==> src/rtl/axi_rom_burst.sv <==
// AXI4 read-only boot ROM slave: FIXED/INCR/WRAP read bursts against a pipelined ROM macro,
// credit-controlled skid FIFO on R, bounds-checked beats, SLVERR for every write.

package ariane_axi;
  localparam int unsigned AddrWidth = 64;
  localparam int unsigned DataWidth = 64;
  localparam int unsigned IdWidth   = 4;
  localparam int unsigned UserWidth = 1;

  typedef logic [AddrWidth-1:0]   addr_t;
  typedef logic [DataWidth-1:0]   data_t;
  typedef logic [DataWidth/8-1:0] strb_t;
  typedef logic [IdWidth-1:0]     id_t;
  typedef logic [UserWidth-1:0]   user_t;

  typedef struct packed {
    id_t         id;
    addr_t       addr;
    logic [7:0]  len;
    logic [2:0]  size;
    logic [1:0]  burst;
    logic        lock;
    logic [3:0]  cache;
    logic [2:0]  prot;
    logic [3:0]  qos;
    logic [3:0]  region;
    logic [5:0]  atop;
    user_t       user;
  } aw_chan_t;

  typedef struct packed {
    data_t data;
    strb_t strb;
    logic  last;
    user_t user;
  } w_chan_t;

  typedef struct packed {
    id_t        id;
    logic [1:0] resp;
    user_t      user;
  } b_chan_t;

  typedef struct packed {
    id_t         id;
    addr_t       addr;
    logic [7:0]  len;
    logic [2:0]  size;
    logic [1:0]  burst;
    logic        lock;
    logic [3:0]  cache;
    logic [2:0]  prot;
    logic [3:0]  qos;
    logic [3:0]  region;
    user_t       user;
  } ar_chan_t;

  typedef struct packed {
    id_t        id;
    data_t      data;
    logic [1:0] resp;
    logic       last;
    user_t      user;
  } r_chan_t;

  typedef struct packed {
    aw_chan_t aw;
    logic     aw_valid;
    w_chan_t  w;
    logic     w_valid;
    logic     b_ready;
    ar_chan_t ar;
    logic     ar_valid;
    logic     r_ready;
  } req_t;

  typedef struct packed {
    logic     aw_ready;
    logic     ar_ready;
    logic     w_ready;
    logic     b_valid;
    b_chan_t  b;
    logic     r_valid;
    r_chan_t  r;
  } resp_t;
endpackage

module axi_rom_burst #(
  parameter int unsigned AxiAddrWidth = 64,
  parameter int unsigned AxiDataWidth = 64,
  parameter int unsigned AxiIdWidth   = 4,
  parameter int unsigned AxiUserWidth = 1,
  parameter int unsigned RomWords     = 1024,
  parameter int unsigned RomLatency   = 1,
  parameter logic [AxiAddrWidth-1:0] BaseAddr = 64'h1_0000
) (
  input  logic                        clk,
  input  logic                        ndmreset,
  input  ariane_axi::req_t            axi_req_i,
  output ariane_axi::resp_t           axi_resp_o,
  output logic                        rom_req_o,
  output logic [$clog2(RomWords)-1:0] rom_addr_o,
  input  logic [AxiDataWidth-1:0]     rom_rdata_i
);

  localparam int unsigned IdxW = $clog2(RomWords);
  localparam int unsigned OffW = $clog2(AxiDataWidth/8);
  localparam int unsigned D    = RomLatency + 1;
  localparam int unsigned CrW  = $clog2(D+1);
  localparam int unsigned PtrW = $clog2(D);
  localparam logic [AxiUserWidth-1:0] UserZero = '0;

  typedef logic [AxiAddrWidth-1:0] addr_t;
  typedef enum logic {R_IDLE, R_ISSUE} rstate_e;
  typedef enum logic [1:0] {W_IDLE, W_DRAIN, W_RESP} wstate_e;

  rstate_e               rstate_q, rstate_d;
  wstate_e               wstate_q, wstate_d;
  logic                  init_q;
  logic [AxiIdWidth-1:0] rid_q, rid_d, wid_q, wid_d;
  addr_t                 raddr_q, raddr_d;
  logic [7:0]            rlen_q, rlen_d, rcnt_q, rcnt_d;
  logic [2:0]            rsize_q, rsize_d;
  logic [1:0]            rburst_q, rburst_d;
  logic                  rdone_q, rdone_d;
  logic [CrW-1:0]        credits_q, credits_d;

  logic [RomLatency-1:0] dl_vld_q, dl_err_q, dl_last_q;

  logic [AxiDataWidth-1:0] fdata_q [D];
  logic [1:0]              fresp_q [D];
  logic                    flast_q [D];
  logic [PtrW-1:0]         wptr_q, rptr_q;
  logic [CrW-1:0]          fcnt_q;

  logic  ar_ready, aw_ready, w_ready, b_valid;
  logic  r_valid, r_last, r_hs, issue, beat_err, push, ar_wrap_ok;
  addr_t beat_bytes, wrap_mask, incr_addr, next_addr, word_off, idx;
  logic  unused_req;

  assign unused_req = ^axi_req_i;

  // Beat address arithmetic, all at full address width
  assign beat_bytes = addr_t'(1) << rsize_q;
  assign wrap_mask  = ((addr_t'(rlen_q) + addr_t'(1)) << rsize_q) - addr_t'(1);
  assign incr_addr  = (raddr_q & ~(beat_bytes - addr_t'(1))) + beat_bytes;
  assign word_off   = raddr_q - BaseAddr;
  assign idx        = word_off >> OffW;
  assign beat_err   = (raddr_q < BaseAddr) || (idx >= addr_t'(RomWords));
  assign ar_wrap_ok = axi_req_i.ar.len inside {8'd1, 8'd3, 8'd7, 8'd15};

  always_comb begin
    next_addr = incr_addr;
    case (rburst_q)
      2'b00:   next_addr = raddr_q;
      2'b10:   next_addr = (raddr_q & ~wrap_mask) | ((raddr_q + beat_bytes) & wrap_mask);
      default: next_addr = incr_addr;
    endcase
  end

  assign r_valid = (fcnt_q != '0);
  assign r_last  = flast_q[rptr_q];
  assign r_hs    = r_valid && axi_req_i.r_ready;
  // A credit returned by this cycle's R handshake may be spent immediately, so a
  // full pipeline of D entries streams without bubbles.
  assign issue      = (rstate_q == R_ISSUE) && !rdone_q && ((credits_q != '0) || r_hs);
  assign rom_req_o  = issue && !beat_err;
  assign rom_addr_o = rom_req_o ? idx[IdxW-1:0] : '0;
  assign push       = dl_vld_q[RomLatency-1];

  always_comb begin
    rstate_d  = rstate_q;
    rid_d     = rid_q;
    raddr_d   = raddr_q;
    rlen_d    = rlen_q;
    rsize_d   = rsize_q;
    rburst_d  = rburst_q;
    rcnt_d    = rcnt_q;
    rdone_d   = rdone_q;
    ar_ready  = 1'b0;
    case (rstate_q)
      R_IDLE: begin
        ar_ready = init_q;
        if (init_q && axi_req_i.ar_valid) begin
          rid_d    = axi_req_i.ar.id;
          raddr_d  = axi_req_i.ar.addr;
          rlen_d   = axi_req_i.ar.len;
          rsize_d  = axi_req_i.ar.size;
          rburst_d = (axi_req_i.ar.burst == 2'b10 && !ar_wrap_ok) ? 2'b01 : axi_req_i.ar.burst;
          rcnt_d   = axi_req_i.ar.len;
          rdone_d  = 1'b0;
          rstate_d = R_ISSUE;
        end
      end
      R_ISSUE: begin
        if (issue) begin
          raddr_d = next_addr;
          rcnt_d  = rcnt_q - 8'd1;
          if (rcnt_q == 8'd0) rdone_d = 1'b1;
        end
        if (r_hs && r_last) rstate_d = R_IDLE;
      end
      default: rstate_d = R_IDLE;
    endcase
    credits_d = credits_q - CrW'(issue) + CrW'(r_hs);
  end

  always_comb begin
    wstate_d = wstate_q;
    wid_d    = wid_q;
    aw_ready = 1'b0;
    w_ready  = 1'b0;
    b_valid  = 1'b0;
    case (wstate_q)
      W_IDLE: begin
        aw_ready = init_q;
        if (init_q && axi_req_i.aw_valid) begin
          wid_d    = axi_req_i.aw.id;
          wstate_d = W_DRAIN;
        end
      end
      W_DRAIN: begin
        w_ready = 1'b1;
        if (axi_req_i.w_valid && axi_req_i.w.last) wstate_d = W_RESP;
      end
      W_RESP: begin
        b_valid = 1'b1;
        if (axi_req_i.b_ready) wstate_d = W_IDLE;
      end
      default: wstate_d = W_IDLE;
    endcase
  end

  always_ff @(posedge clk) begin
    if (ndmreset) begin
      rstate_q  <= R_IDLE;
      wstate_q  <= W_IDLE;
      init_q    <= 1'b0;
      rid_q     <= '0;
      wid_q     <= '0;
      raddr_q   <= '0;
      rlen_q    <= '0;
      rsize_q   <= '0;
      rburst_q  <= '0;
      rcnt_q    <= '0;
      rdone_q   <= 1'b0;
      credits_q <= CrW'(D);
      dl_vld_q  <= '0;
      wptr_q    <= '0;
      rptr_q    <= '0;
      fcnt_q    <= '0;
    end else begin
      rstate_q  <= rstate_d;
      wstate_q  <= wstate_d;
      init_q    <= 1'b1;
      rid_q     <= rid_d;
      wid_q     <= wid_d;
      raddr_q   <= raddr_d;
      rlen_q    <= rlen_d;
      rsize_q   <= rsize_d;
      rburst_q  <= rburst_d;
      rcnt_q    <= rcnt_d;
      rdone_q   <= rdone_d;
      credits_q <= credits_d;
      dl_vld_q[0] <= issue;
      for (int unsigned i = 1; i < RomLatency; i++) dl_vld_q[i] <= dl_vld_q[i-1];
      if (push) wptr_q <= (wptr_q == PtrW'(D-1)) ? '0 : wptr_q + PtrW'(1);
      if (r_hs) rptr_q <= (rptr_q == PtrW'(D-1)) ? '0 : rptr_q + PtrW'(1);
      fcnt_q <= fcnt_q + CrW'(push) - CrW'(r_hs);
    end
  end

  always_ff @(posedge clk) begin
    dl_err_q[0]  <= beat_err;
    dl_last_q[0] <= (rcnt_q == 8'd0);
    for (int unsigned i = 1; i < RomLatency; i++) begin
      dl_err_q[i]  <= dl_err_q[i-1];
      dl_last_q[i] <= dl_last_q[i-1];
    end
    if (push) begin
      fdata_q[wptr_q] <= dl_err_q[RomLatency-1] ? '0 : rom_rdata_i;
      fresp_q[wptr_q] <= dl_err_q[RomLatency-1] ? 2'b10 : 2'b00;
      flast_q[wptr_q] <= dl_last_q[RomLatency-1];
    end
  end

  always_comb begin
    axi_resp_o          = '0;
    axi_resp_o.ar_ready = ar_ready;
    axi_resp_o.aw_ready = aw_ready;
    axi_resp_o.w_ready  = w_ready;
    axi_resp_o.b_valid  = b_valid;
    axi_resp_o.b.id     = wid_q;
    axi_resp_o.b.resp   = 2'b10;
    axi_resp_o.b.user   = UserZero;
    axi_resp_o.r_valid  = r_valid;
    axi_resp_o.r.id     = rid_q;
    axi_resp_o.r.data   = fdata_q[rptr_q];
    axi_resp_o.r.resp   = fresp_q[rptr_q];
    axi_resp_o.r.last   = r_last;
    axi_resp_o.r.user   = UserZero;
  end

endmodule

==> config.mk <==
export PLATFORM = ihp-sg13g2
export DESIGN_NAME = axi_rom_burst
export DESIGN_NICKNAME = d
export VERILOG_FILES = /design/src/rtl/axi_rom_burst.sv
export SDC_FILE = /design/constraint.sdc
export NUM_CORES = 1
export LEC_CHECK = 0
export BUFFER_PORTS_ARGS = -buffer_cell sg13g2_buf_2
export CAP_MARGIN = 5
export CORE_ASPECT_RATIO = 0.5
export CORE_MARGIN = 35
export CORE_UTILIZATION = 25
export CTS_BUF_LIST = sg13g2_buf_4
export DETAILED_ROUTE_END_ITERATION = 12
export PLACE_DENSITY = 0.5
export SKIP_LAST_GASP = 1
export SYNTH_ARGS = -nofsm -noshare
export SYNTH_HDL_FRONTEND = slang
export SYNTH_SLANG_ARGS = --single-unit
==> constraint.sdc <==
create_clock -name clk -period 2.4 [get_ports clk]
set_input_delay 0.36 -clock clk [delete_from_list [all_inputs] [get_ports clk]]
set_output_delay 0.36 -clock clk [all_outputs]
set_load 0.01 [all_outputs]
# After elaboration in Yosys (flattened, before gate mapping)
# Memories as Yosys holds them, arrays and structs flattened. A register that Yosys moved wholly into a read port is not among the register bits.
# Cells that the tools add are included.
# classes
n_addsub,13
order_cmp,2
n_eq_ne,15
shifts,2
mux,37
n_bitwise,7
n_reduce_logical,26
# ops
cell,n
$pmux W64 S2,2
$and A64 B64 Y64,3
$mux W64,3
$add A64 B64 Y64,2
$not A64 Y64,2
$sub A64 B1 Y64 const B,2
$lt A64 B17 Y1 const B,1
$or A64 B64 Y64,1
$shl A1 B3 Y64 const A,1
$shl A9 B3 Y64,1
$sub A64 B17 Y64 const B,1
$ge A61 B11 Y1 const B,1
$mux W1,20
$mux W8,2
$pmux W8 S2,1
$mux W10,1
$mux W2,5
$ne A2 B2 Y1 const B,5
$add A8 B1 Y9 const B,1
$logic_and A1 B1 Y1,9
$reduce_and A3 Y1,3
$eq A8 B1 Y1 const B,1
$eq A8 B2 Y1 const B,1
$eq A8 B3 Y1 const B,1
18 further kinds,32
# word_totals
regBits,107
ram_bits,134
in_bits,347
out_inout_bits,95
wordCells,123
mem_count,3
# memory_table
name,depth,word_bits,read_ports,rd_ports_with_merged_regs,wr,line_no,rtl
fdata_q,2,64,1,1,1,130,logic [AxiDataWidth-1:0] fdata_q [D];
fresp_q,2,2,1,1,1,131,logic [1:0] fresp_q [D];
flast_q,2,1,1,1,1,132,logic flast_q [D];

# Depth between registers and ports, before layout
# Gate-level depths: netlist of the first run.
# depth
depth_word,9
ltp_mapped,15
depth_no_buf,9

# Least setup slack after synthesis of the first run
# No wires, ideal clock.
# synth_timing
kind,register -> register
start,register raddr_q[20]
end,register raddr_q[60]
setup_ns,0.125
arrival_time_ns,1.838
t_required_ns,2.275
slack_ns,0.437
stages_incl_launch_ff,15
path_buffers,5
period_less_slack_ns,1.963
path_cell_list,dfrbpq_1 > buf_16 > nand4_1 > or2_1 > buf_4 > nor4_2 > nand4_1 > buf_4 > nor4_2 > buf_8 > nand4_1 > buf_4 > or4_1 > a21o_1 > a21oi_2
# synth_between
elab_chain_len,6
# synth_lines
item,line_no,rtl
start: declaration,121,"addr_t raddr_q, raddr_d;"
start signal: assignment,258,raddr_q <= raddr_d;
$add A64 B64 Y64,156,2'b10: next_addr = (raddr_q & ~wrap_mask) | ((raddr_q + beat_bytes) & wrap_mask);
$and A64 B64 Y64,156,
$or A64 B64 Y64,156,
$pmux W64 S2 (*),154,case (rburst_q)
$mux W64 (*),196,if (issue) begin
$pmux W64 S2 (*),181,case (rstate_q)
# Mark *: on every way between the ends. The rest lies on a longest branch, timed or not. The select of a mux whose other input is x is not followed.
# A chain may end at the register's enable or synchronous reset.

# Worst setup path in the final report of the first run
# layout_timing
start,register raddr_q[22]
end,output rom_addr_o[3]
# layout_between
elab_chain_len,6
# layout_lines
item,line_no,rtl
$sub A64 B17 Y64,147,assign word_off = raddr_q - BaseAddr;
$ge A61 B11 Y1,149,assign beat_err = (raddr_q < BaseAddr) || (idx >= addr_t'(RomWords));
$logic_or A1 B1 Y1 (*),149,
named net beat_err,137,"logic r_valid, r_last, r_hs, issue, beat_err, push, ar_wrap_ok;"
$logic_not A1 Y1 (*),167,assign rom_req_o = issue && !beat_err;
$logic_and A1 B1 Y1 (*),167,
$mux W10 (*),168,assign rom_addr_o = rom_req_o ? idx[IdxW-1:0] : '0;
end: declaration,102,"output logic [$clog2(RomWords)-1:0] rom_addr_o,"
# The timed path passes the listed nets; every way through them passes the cells marked *.

==> flow_summary.json, run 1 <==
{
  "outcome": "complete, no violations",
  "maximum_number_of_pins_on_one_net_before_global_route_repair": 9,
  "netlist_area_pre_place_mm2": 0.02704,
  "std_cell_rows": 60,
  "crit_type": "flop to primary output",
  "layout_common_cells": "buf_2 (266), nand2_1 (245), tiehi (241), dfrbpq_1 (237), o21ai_1 (206)",
  "yosysSeqAreaShare_pct": 43.49,
  "timing.critical_path.slowest_stage_cell": "or4_1",
  "setup_tns_ns": 0,
  "power_leakage_nw": 4708,
  "worst_r2r_startpoint": "rsize_q[0]",
  "antenna_left": 0,
  "clk_pin_slew_ns": 0.05,
  "netlist-cell-type-count": 40,
  "timing.critical_path.from": "raddr_q[22]",
  "tapCellCount": 0,
  "port-buffer-count": 246,
  "drv.max_cap_violation_count": 0,
  "buf_inv_stages_crit_path": 5,
  "fp.dieArea_mm2": 0.1619,
  "route.detailed.wl_per_inst_um": 29.68,
  "detail_route.first_pass.iterations": 5,
  "ys_ff_latch": 240,
  "htreeDepth": 3,
  "finClkSkew_ns": 0.02352,
  "initial_utilization_pct": 25.66,
  "final_clock_period_utilization_by_the_worst_path_pct": 95.22,
  "globalRouteTotalUtil_pct": 5.367,
  "tritoncts": "done",
  "antenna_violations_before_repair": 0,
  "setup_violations_final": 0,
  "post_synth_inst_count": 1796,
  "grt_first_pass_wirelength_um": 101800,
  "dpl.hpwl_um": 56300,
  "timing.critical_path.arrival_ns": 1.93,
  "hold_path_class": "input pin to flop",
  "die_x_um": 535.1,
  "layout.cells.most_common": "buf_2",
  "clk-insertion-delay-late_ns": 0.45,
  "area_growth_syn_to_layout_pct": 16.39,
  "cts.root.buffer_cell": "buf_4",
  "final.min_clock_period_ns": 2.285,
  "max-slew-margin-rel_pct": 86.13,
  "power_density_over_the_cells_mw_per_mm2": 299.1,
  "gp_routability_congestion": 0.5034,
  "area_after_detailed_placement_mm2": 0.03020,
  "final_hold_viol_count": 0,
  "critical_path_sink_type": "primary output",
  "critical_path.startpoint_type": "flop",
  "setup_slack_ns": 0.1147,
  "cts_sink_cnt": 240,
  "final-max-slew-violation-count": 0,
  "hold_slack_ns": 0.09568,
  "hold_start": "rom_rdata_i[44]",
  "path_delay_family": "simple AND/OR/NAND/NOR gates",
  "post_place_worst_slack_ns": 0.1947,
  "synthesis.area_per_instance_um2": 15.06,
  "worst-path-max-fanout": 5,
  "grt.overflow.total": 0,
  "vias": 13340,
  "timing.critical_path.required_ns": 2.04,
  "drive_gt1_share_pct": 15.54,
  "stdcell_count": 2342,
  "max_freq_ghz": 0.4376,
  "numPlacedInstances": 2248,
  "post-route-drc-count": 0,
  "synth.yosys.warnings": 1,
  "dieHeight_um": 302.6,
  "num-nets-final": 2659,
  "peakVddDrop_mv": 7.518,
  "core_area_mm2": 0.1054,
  "max_slew.worst_pin.slew_ns": 0.3478,
  "route.detailed.vias_per_inst": 5.694,
  "antenna_cells_inserted": 0,
  "cts_inserted_buffers": 51,
  "ios": 442,
  "deepest_clock_path_buffer_count": 3,
  "crit_path_cell_trace": "nor4_2 -> buf_2 -> nand4_1 -> buf_2 -> or4_1 -> nand2b_2 -> buf_8 -> buf_16 -> nor2_2 -> buf_8",
  "crit_path_max_incr_delay_ns": 0.25,
  "grt_pass1_vias": 13860,
  "route.final.wire_length_um": 69510,
  "setup_repair_after_global_routing_missed_its_margin": "yes",
  "number_of_max_fanout_violations_in_the_final_report": 0,
  "detail_route.iter0.violations": 570,
  "final_cell_area_mm2": 0.03147
}
==> layout make-up <==
| class | instances | area [um2] |
|---|---|---|
| Multi-Input combinational cell | 1270 | 12710 |
| Clock buffer | 57 | 827.4 |
| Clock inverter | 26 | 154.2 |
| Inverter | 38 | 217.7 |
| Tie cell | 245 | 1778 |
| Fill cell | 7260 | 73910 |
| Timing Repair Buffer | 466 | 4019 |
| Sequential cell | 240 | 11760 |
==> report_power, final <==
group          switching (mW)  internal (mW)  total (mW)
Combinational           0.686          0.537        1.22
Clock                    1.11          0.909        2.02
Sequential              0.194           5.98        6.17
==> what timing repair did <==
item / CTS / global route
hold endpoints to repair: 0 / 5
hold buffers: 0 / 5
gates resized for setup: 7 / 20
setup endpoints to repair: 11 / 13
setup buffers: 2 / 4
pin swaps: 1 / 4
==> worst register-to-register path, stage by stage (launching register included) <==
cell and delay, ns:
dfrbpq_1 0.29, buf_2 0.17, a21oi_1 0.08, nand2b_1 0.12, a22oi_1 0.21, buf_1 0.16, and3_1 0.21, nand3_1 0.26
nor2_1 0.23, nand3_1 0.16, mux2_1 0.16, o21ai_1 0.05
==> cell families after synthesis <==
kind of cell	Yosys count	synth area share, %
simple gates	705	22.56
compound gates	437	15.72
xor+xnor	11	0.5905
mux	117	7.925
other cells	2	0.05369
flops	240	43.49
buf+inv	284	9.663
==> registers in the layout, summed over array words and instances, names as in the netlist, 2 cells and up, named ones only <==
name	count
rburst_q	2
fdata_q	128
flast_q	2
wstate_q	2
fresp_q	2
rlen_q	8
rcnt_q	8
fcnt_q	2
rsize_q	3
credits_q	2
rid_q	4
wid_q	4
raddr_q	64
==> final timing paths <==
| check | endpoint | slack (ns) | depth (start not counted) |
|---|---|---|---|
| setup / recovery | rom_addr_o[3] | 0.11 | 10 |
| hold / removal | fdata_q[0][44] | 0.1 | 3 |
| setup reg to reg | raddr_q[14] | 0.19 | 11 |
| hold reg to reg | fdata_q[1][27] | 0.28 | 2 |
==> per-layer routing <==
layer | routed length [um] | part of all wire, % | vias to the layer above | track usage, %
Metal2 | 38900 | 56 | 6013 | 13.34
Metal4 | 1256 | 1.8 | 4 | 0.03008
Metal3 | 29330 | 42 | 181 | 8.533
Metal1 | - | - | 7138 | -
Metal5 | 12 | 0.017 | - | 0
==> metrics by stage <==
| step | power [mW] | util, % |
|---|---|---|
| global route | 9.864 | 29.86 |
| floorplan | 7.016 | - |
| detailed placement | 7.476 | 28.66 |
| finish | 9.412 | 29.86 |
| CTS | 9.508 | 29.64 |
| global placement | 7.458 | 28.66 |
==> Yosys cell counts <==
library cell	n	area, um2
nand2_1	245	1778
dfrbpq_1	240	11760
o21ai_1	206	1869
buf_1	157	1139
a21oi_1	121	1098
mux2_1	116	2105
nor2_1	100	725.8
nand2b_1	89	807.4
a22oi_1	74	802.8
nor3_1	51	462.7
nand3_1	50	453.6
buf_2	42	381.0
inv_1	35	190.5
nand4_1	32	348.4
buf_4	29	420.9
and2_1	28	254.0
nor2b_1	24	217.7
nor4_1	24	261.3
a21o_1	23	292.1
or2_1	17	154.2
buf_8	15	353.8
and3_1	11	139.7
a221oi_1	10	145.2
and4_1	10	145.2
or4_1	9	130.6
xnor2_1	6	87.09
xor2_1	5	72.58
nand3b_1	4	50.80
a21oi_2	3	43.55
inv_2	3	21.77
nor4_2	3	65.32
or3_1	3	38.10
buf_16	2	90.72
nor2_2	2	21.77
nor3_2	2	32.66
dlygate4sd2_1	1	14.52
mux4_1	1	38.10
nor2b_2	1	12.70
tiehi	1	7.258
tielo	1	7.258
(Power assumes the default switching activity.)
==> inputs of run 2 (changes only) <==
--- a/config.mk
+++ b/config.mk
@@ -12,6 +12,7 @@
 export CORE_UTILIZATION = 25
 export CTS_BUF_LIST = sg13g2_buf_4
 export DETAILED_ROUTE_END_ITERATION = 12
+export MAX_ROUTING_LAYER = Metal4
 export PLACE_DENSITY = 0.5
 export SKIP_LAST_GASP = 1
 export SYNTH_ARGS = -nofsm -noshare
==> constraint.sdc (replaced) <==
create_clock -name clk -period 2.4 [get_ports clk]
set_input_delay 0.36 -clock clk [delete_from_list [all_inputs] [get_ports clk]]
set_output_delay 0.36 -clock clk [all_outputs]
set_load 0.02 [all_outputs]
==> flow_summary.json, run 2 (same netlist as run 1, synthesis figures left out) <==
{
  "max_slew.worst_pin.slew_ns": 0.3643,
  "route.detailed.wl_per_inst_um": 29.68,
  "fp.dieArea_mm2": 0.1619,
  "drv.max_cap_violation_count": 0,
  "critical_path_sink_type": "primary output",
  "clockPowerShare_pct": 21.5,
  "final_hold_viol_count": 0,
  "port-buffer-count": 246,
  "worst_r2r_startpoint": "rlen_q[3]",
  "number_of_max_fanout_violations_in_the_final_report": 0,
  "maximum_number_of_pins_on_one_net_before_global_route_repair": 9,
  "final-max-slew-violation-count": 0,
  "grt_pass1_vias": 13880,
  "die_x_um": 535.1,
  "vias": 13270,
  "initial_utilization_pct": 25.66,
  "dieHeight_um": 302.6,
  "power_leakage_nw": 4703,
  "antenna_cells_inserted": 0,
  "antenna_violations_before_repair": 0,
  "detail_route.first_pass.iterations": 4,
  "layout_common_cells": "buf_2 (254), nand2_1 (245), tiehi (241), dfrbpq_1 (232), o21ai_1 (206)",
  "htreeDepth": 3,
  "largest_register_ffs": 128,
  "worst-path-max-fanout": 5,
  "timing.critical_path.arrival_ns": 1.86,
  "clk-insertion-delay-late_ns": 0.45,
  "max-slew-margin-rel_pct": 85.47,
  "tapCellCount": 0,
  "outcome": "complete, no violations",
  "post-route-drc-count": 0,
  "p_sw_mw": 2.066,
  "cts_sink_cnt": 240,
  "grt.overflow.total": 0,
  "metal2Wirelength_um": 39400,
  "route.detailed.vias_per_inst": 5.655,
  "route.final.wire_length_um": 69660,
  "std_cell_rows": 60,
  "largestRegisters": "fdata_q (128), raddr_q (64)",
  "fin_util_pct": 29.92,
  "antenna_left": 0,
  "stdcell_count": 2347,
  "cts.root.buffer_cell": "buf_4",
  "power_density_over_the_cells_mw_per_mm2": 301.3,
  "grt_first_pass_wirelength_um": 102000,
  "deepest_clock_path_buffer_count": 3,
  "clk_pin_slew_ns": 0.05,
  "numPlacedInstances": 2253,
  "dpl.hpwl_um": 56480,
  "setup_tns_ns": 0,
  "crit_type": "flop to primary output",
  "layout.cells.most_common": "buf_2",
  "timing.critical_path.from": "raddr_q[22]",
  "hold_start": "axi_req_i[19]",
  "max_freq_ghz": 0.4508,
  "detail_route.iter0.violations": 546,
  "critical_path.startpoint_type": "flop",
  "finClkSkew_ns": 0.02851,
  "ios": 442,
  "final_clock_period_utilization_by_the_worst_path_pct": 92.42,
  "setup_repair_after_global_routing_missed_its_margin": "yes",
  "comb_power_share_pct": 13.5,
  "drive_gt1_share_pct": 15.38,
  "wl_metal3_um": 29250,
  "power_switching_share_pct": 21.74,
  "largest-register": "fdata_q",
  "metal4WireLength_um": 1018,
  "core_area_mm2": 0.1054,
  "globalRouteTotalUtil_pct": 7.394,
  "hold_path_class": "input pin to flop",
  "peakVddDrop_mv": 4.101,
  "design_power_mw": 9.499,
  "setup_violations_final": 0,
  "internal_power_mw": 7.429,
  "cts_inserted_buffers": 52,
  "area_growth_syn_to_layout_pct": 16.61,
  "seqPwrFrac_pct": 65.0,
  "timing.critical_path.required_ns": 2.04,
  "final.min_clock_period_ns": 2.218,
  "num-nets-final": 2664,
  "tritoncts": "done",
  "gp_routability_congestion": 0.6222
}
[run 2: cell types whose count changed in the layout (fill, tap and decap cells not counted), moves of 4 or more]
cell,before,now
buf_1,188,201
dfrbpq_2,3,8
dfrbpq_1,237,232
nor4_1,22,18
nor4_2,5,9
buf_2,266,254
[run 2: layout make-up]
cell class | count | area [um2]
multi-input combinational | 1270 | 12750
fill | 7271 | 73850
sequential | 240 | 11770
clock buffer | 57 | 827.4
inverter | 38 | 214.1
timing repair buffer | 470 | 4028
tie | 245 | 1778
clock inverter | 27 | 161.5
[run 2: worst max-delay path, cell delays in order (launching register included)]
cell	delay, ns
dfrbpq_2	0.21
nor4_2	0.13
buf_2	0.12
nand4_1	0.11
buf_2	0.11
or4_1	0.24
nand2b_2	0.15
buf_8	0.10
buf_8	0.08
nor2_1	0.05
buf_2	0.12
[run 2: worst paths after layout]
| path | endpoint | slack [ns] | cells past startpoint |
|---|---|---|---|
| min | rburst_q[0] | 0.1 | 3 |
| min reg2reg | fdata_q[1][16] | 0.28 | 2 |
| max | rom_addr_o[7] | 0.18 | 10 |
| max reg2reg | raddr_q[13] | 0.24 | 11 |
[run 2: metal layers]
layer	global-route usage [%]	up-vias	part of all wire, %
Metal5	-	-	0
Metal4	0.01755	0	1.5
Metal3	8.498	170	42
Metal2	13.42	5956	57
Metal1	-	7147	-
[run 2: stage by stage]
step                setup slack, ns  area, um2  hold slack, ns
finish                       0.1819      31530         0.09754
global route               -0.03762      31530        0.001214
CTS                         0.01679      31250         0.02094
detailed placement           0.2199      30230          0.2753
global placement             0.2110      30230          0.2709
floorplan                    0.4373      28800          0.2601
[run 2: power by group through the flow]
stage / combinational, mW / clock (mW) / sequential (mW)
after global placement: 1.28 / 0 / 6.24
final: 1.29 / 2.04 / 6.17
after floorplan: 0.928 / 0 / 6.15
after detailed placement: 1.29 / 0 / 6.25
after CTS: 1.30 / 2.12 / 6.17
after global routing: 1.45 / 2.30 / 6.21
[run 2: timing repair]
item,4_1_cts,5_1_grt
gates cloned,0,0
setup buffers,3,1
pin swaps,1,4
setup endpoints to repair,11,11
resized for setup,0,32
hold endpoints to repair,0,6
hold buffers,0,6
==> inputs of run 3 (changes only) <==
==> constraint.sdc (replaced) <==
create_clock -name clk -period 2.4 [get_ports clk]
set_input_delay 0.36 -clock clk [delete_from_list [all_inputs] [get_ports clk]]
set_output_delay 0.36 -clock clk [all_outputs]
set_load 0.1 [all_outputs]
==> flow_summary.json, run 3 (same netlist as run 1, synthesis figures left out) <==
{
  "vias": 13300,
  "route.detailed.wl_per_inst_um": 29.66,
  "num-nets-final": 2666,
  "detail_route.iter0.violations": 534,
  "antenna_cells_inserted": 0,
  "core_area_mm2": 0.1054,
  "dieHeight_um": 302.6,
  "drv.max_cap_violation_count": 0,
  "seq_area_mm2": 0.01176,
  "worst-path-max-fanout": 4,
  "final-max-slew-violation-count": 0,
  "hold_slack_ns": 0.09765,
  "std_cell_rows": 60,
  "setup_violations_final": 0,
  "timing.critical_path.required_ns": 2.04,
  "critPathMostFrequentCell": "buf_8",
  "layout.cells.most_common": "buf_2",
  "regToRegEndpoint": "raddr_q[59]",
  "hold_start": "axi_req_i[21]",
  "max-slew-margin-rel_pct": 84.63,
  "gp_routability_congestion": 0.6213,
  "maximum_number_of_pins_on_one_net_before_global_route_repair": 9,
  "max_freq_ghz": 0.4307,
  "largest-register": "fdata_q",
  "buf_inv_stages_crit_path": 5,
  "clk-insertion-delay-late_ns": 0.45,
  "crit_type": "flop to primary output",
  "timing.critical_path.slowest_stage_cell": "or4_1",
  "largest_register_ffs": 128,
  "power_leakage_nw": 4695,
  "route.detailed.vias_per_inst": 5.656,
  "grt.overflow.total": 0,
  "holdPathStages": 3,
  "final.min_clock_period_ns": 2.322,
  "post_place_worst_slack_ns": 0.2333,
  "finClkSkew_ns": 0.03504,
  "final_hold_viol_count": 0,
  "tritoncts": "done",
  "clk_pin_slew_ns": 0.05,
  "reg2reg_depth": 11,
  "globalRouteTotalUtil_pct": 7.394,
  "metal2Wirelength_um": 39730,
  "cts_sink_cnt": 240,
  "r2r_slack_ns": 0.18,
  "die_x_um": 535.1,
  "multi_input_gate_area_mm2": 0.01270,
  "setup_tns_ns": 0,
  "setup_slack_ns": 0.07796,
  "htreeDepth": 3,
  "cts_inserted_buffers": 52,
  "area_growth_syn_to_layout_pct": 17.85,
  "wl_metal3_um": 29370,
  "design_power_mw": 10.00,
  "largestRegisters": "fdata_q (128), raddr_q (64)",
  "critical_path_sink_type": "primary output",
  "critical_path.startpoint_type": "flop",
  "deepest_clock_path_buffer_count": 3,
  "outcome": "complete, no violations",
  "max_slew.worst_pin.slew_ns": 0.3853,
  "dpl.hpwl_um": 56010,
  "route.final.wire_length_um": 69750,
  "detail_route.first_pass.iterations": 4,
  "path_delay_family": "simple AND/OR/NAND/NOR gates",
  "number_of_max_fanout_violations_in_the_final_report": 0,
  "fp.dieArea_mm2": 0.1619,
  "peakVddDrop_mv": 8.444,
  "antenna_violations_before_repair": 0,
  "grt_pass1_vias": 13910,
  "antenna_left": 0,
  "final_clock_period_utilization_by_the_worst_path_pct": 96.75,
  "cts.root.buffer_cell": "buf_4",
  "fin_util_pct": 30.24,
  "setup_repair_after_global_routing_missed_its_margin": "yes",
  "fillerInstances": 7243,
  "crit_path_max_incr_delay_ns": 0.23,
  "initial_utilization_pct": 25.66,
  "post-route-drc-count": 0,
  "worst_r2r_startpoint": "raddr_q[13]",
  "grt_first_pass_wirelength_um": 101900,
  "drive_gt1_share_pct": 15.65,
  "layout_common_cells": "buf_2 (256), nand2_1 (245), tiehi (241), dfrbpq_1 (237), o21ai_1 (206)",
  "crit_path_cell_trace": "nor4_2 -> buf_2 -> nand4_1 -> buf_2 -> or4_1 -> nand2b_2 -> buf_8 -> buf_8 -> nor2_2 -> buf_8",
  "metal4WireLength_um": 649,
  "power_density_over_the_cells_mw_per_mm2": 313.9,
  "hold_path_class": "input pin to flop",
  "tapCellCount": 0,
  "ios": 442,
  "sink_of_the_worst_hold_path": "rsize_q[0]",
  "timing.critical_path.arrival_ns": 1.96,
  "port-buffer-count": 246
}
==> run 3: cell count changes in the layout (fill, tap and decap cells not counted), moves of 3 or more <==
cell           change
buf_1             -14
buf_16             +6
buf_8              +5
dfrbpq_1           +5
dfrbpq_2           -5
dlygate4sd3_1      +5
inv_2              +5
inv_1              -4
nor4_1             +4
nor4_2             -4
nor2_1             +3
nor2_2             -3
==> run 3: report_power, final <==
part | switching, mW | internal, mW | total (mW)
sequential | 0.195 | 5.98 | 6.17
clock | 1.14 | 0.924 | 2.07
combinational | 1.22 | 0.548 | 1.77
total | 2.55 | 7.45 | 10.0
==> run 3: through the flow <==
stage | instance area, um2 | cells
global placement | 30480 | 2247
detailed placement | 30480 | 2247
finish | 31870 | 2352
floorplan | 28800 | 2039
global route | 31870 | 2352
CTS | 31560 | 2336
==> run 3: how the worst max path moves through the flow <==
stage	start	end	cells after the start	slack, ns
after floorplan	raddr_q[53]	rom_addr_o[8]	8	0.30
after global placement	raddr_q[13]	rom_addr_o[6]	10	0.25
after detailed placement	raddr_q[13]	rom_addr_o[7]	10	0.23
after CTS	raddr_q[22]	rom_addr_o[9]	10	-0.02
after global routing	raddr_q[24]	rom_addr_o[9]	10	-0.18
final	raddr_q[13]	rom_addr_o[4]	10	0.08
==> run 3: worst min-delay path: stages <==
cell and delay, ns:
buf_2 0.06, nand2_1 0.04, a21oi_1 0.05
==> run 3: layout make-up <==
type | count | share of cell area (%)
multi-input combinational | 1270 | 39.85
sequential | 240 | 36.91
timing repair buffer | 472 | 13.77
tie | 245 | 5.580
clock buffer | 57 | 2.596
inverter | 38 | 0.6833
clock inverter | 30 | 0.6092
==> run 3: layer usage <==
metal | part of all wire, % | track usage, %
Metal5 | 0 | -
Metal2 | 57 | 13.35
Metal3 | 42 | 8.564
Metal4 | 0.93 | 0
==> run 3: what timing repair did <==
action | 4_1_cts | 5_1_grt
pin swaps | 2 | 4
hold buffers | 0 | 11
setup endpoints to repair | 11 | 15
hold endpoints to repair | 0 | 12
setup buffers | 2 | 6
resized for setup | 14 | 12
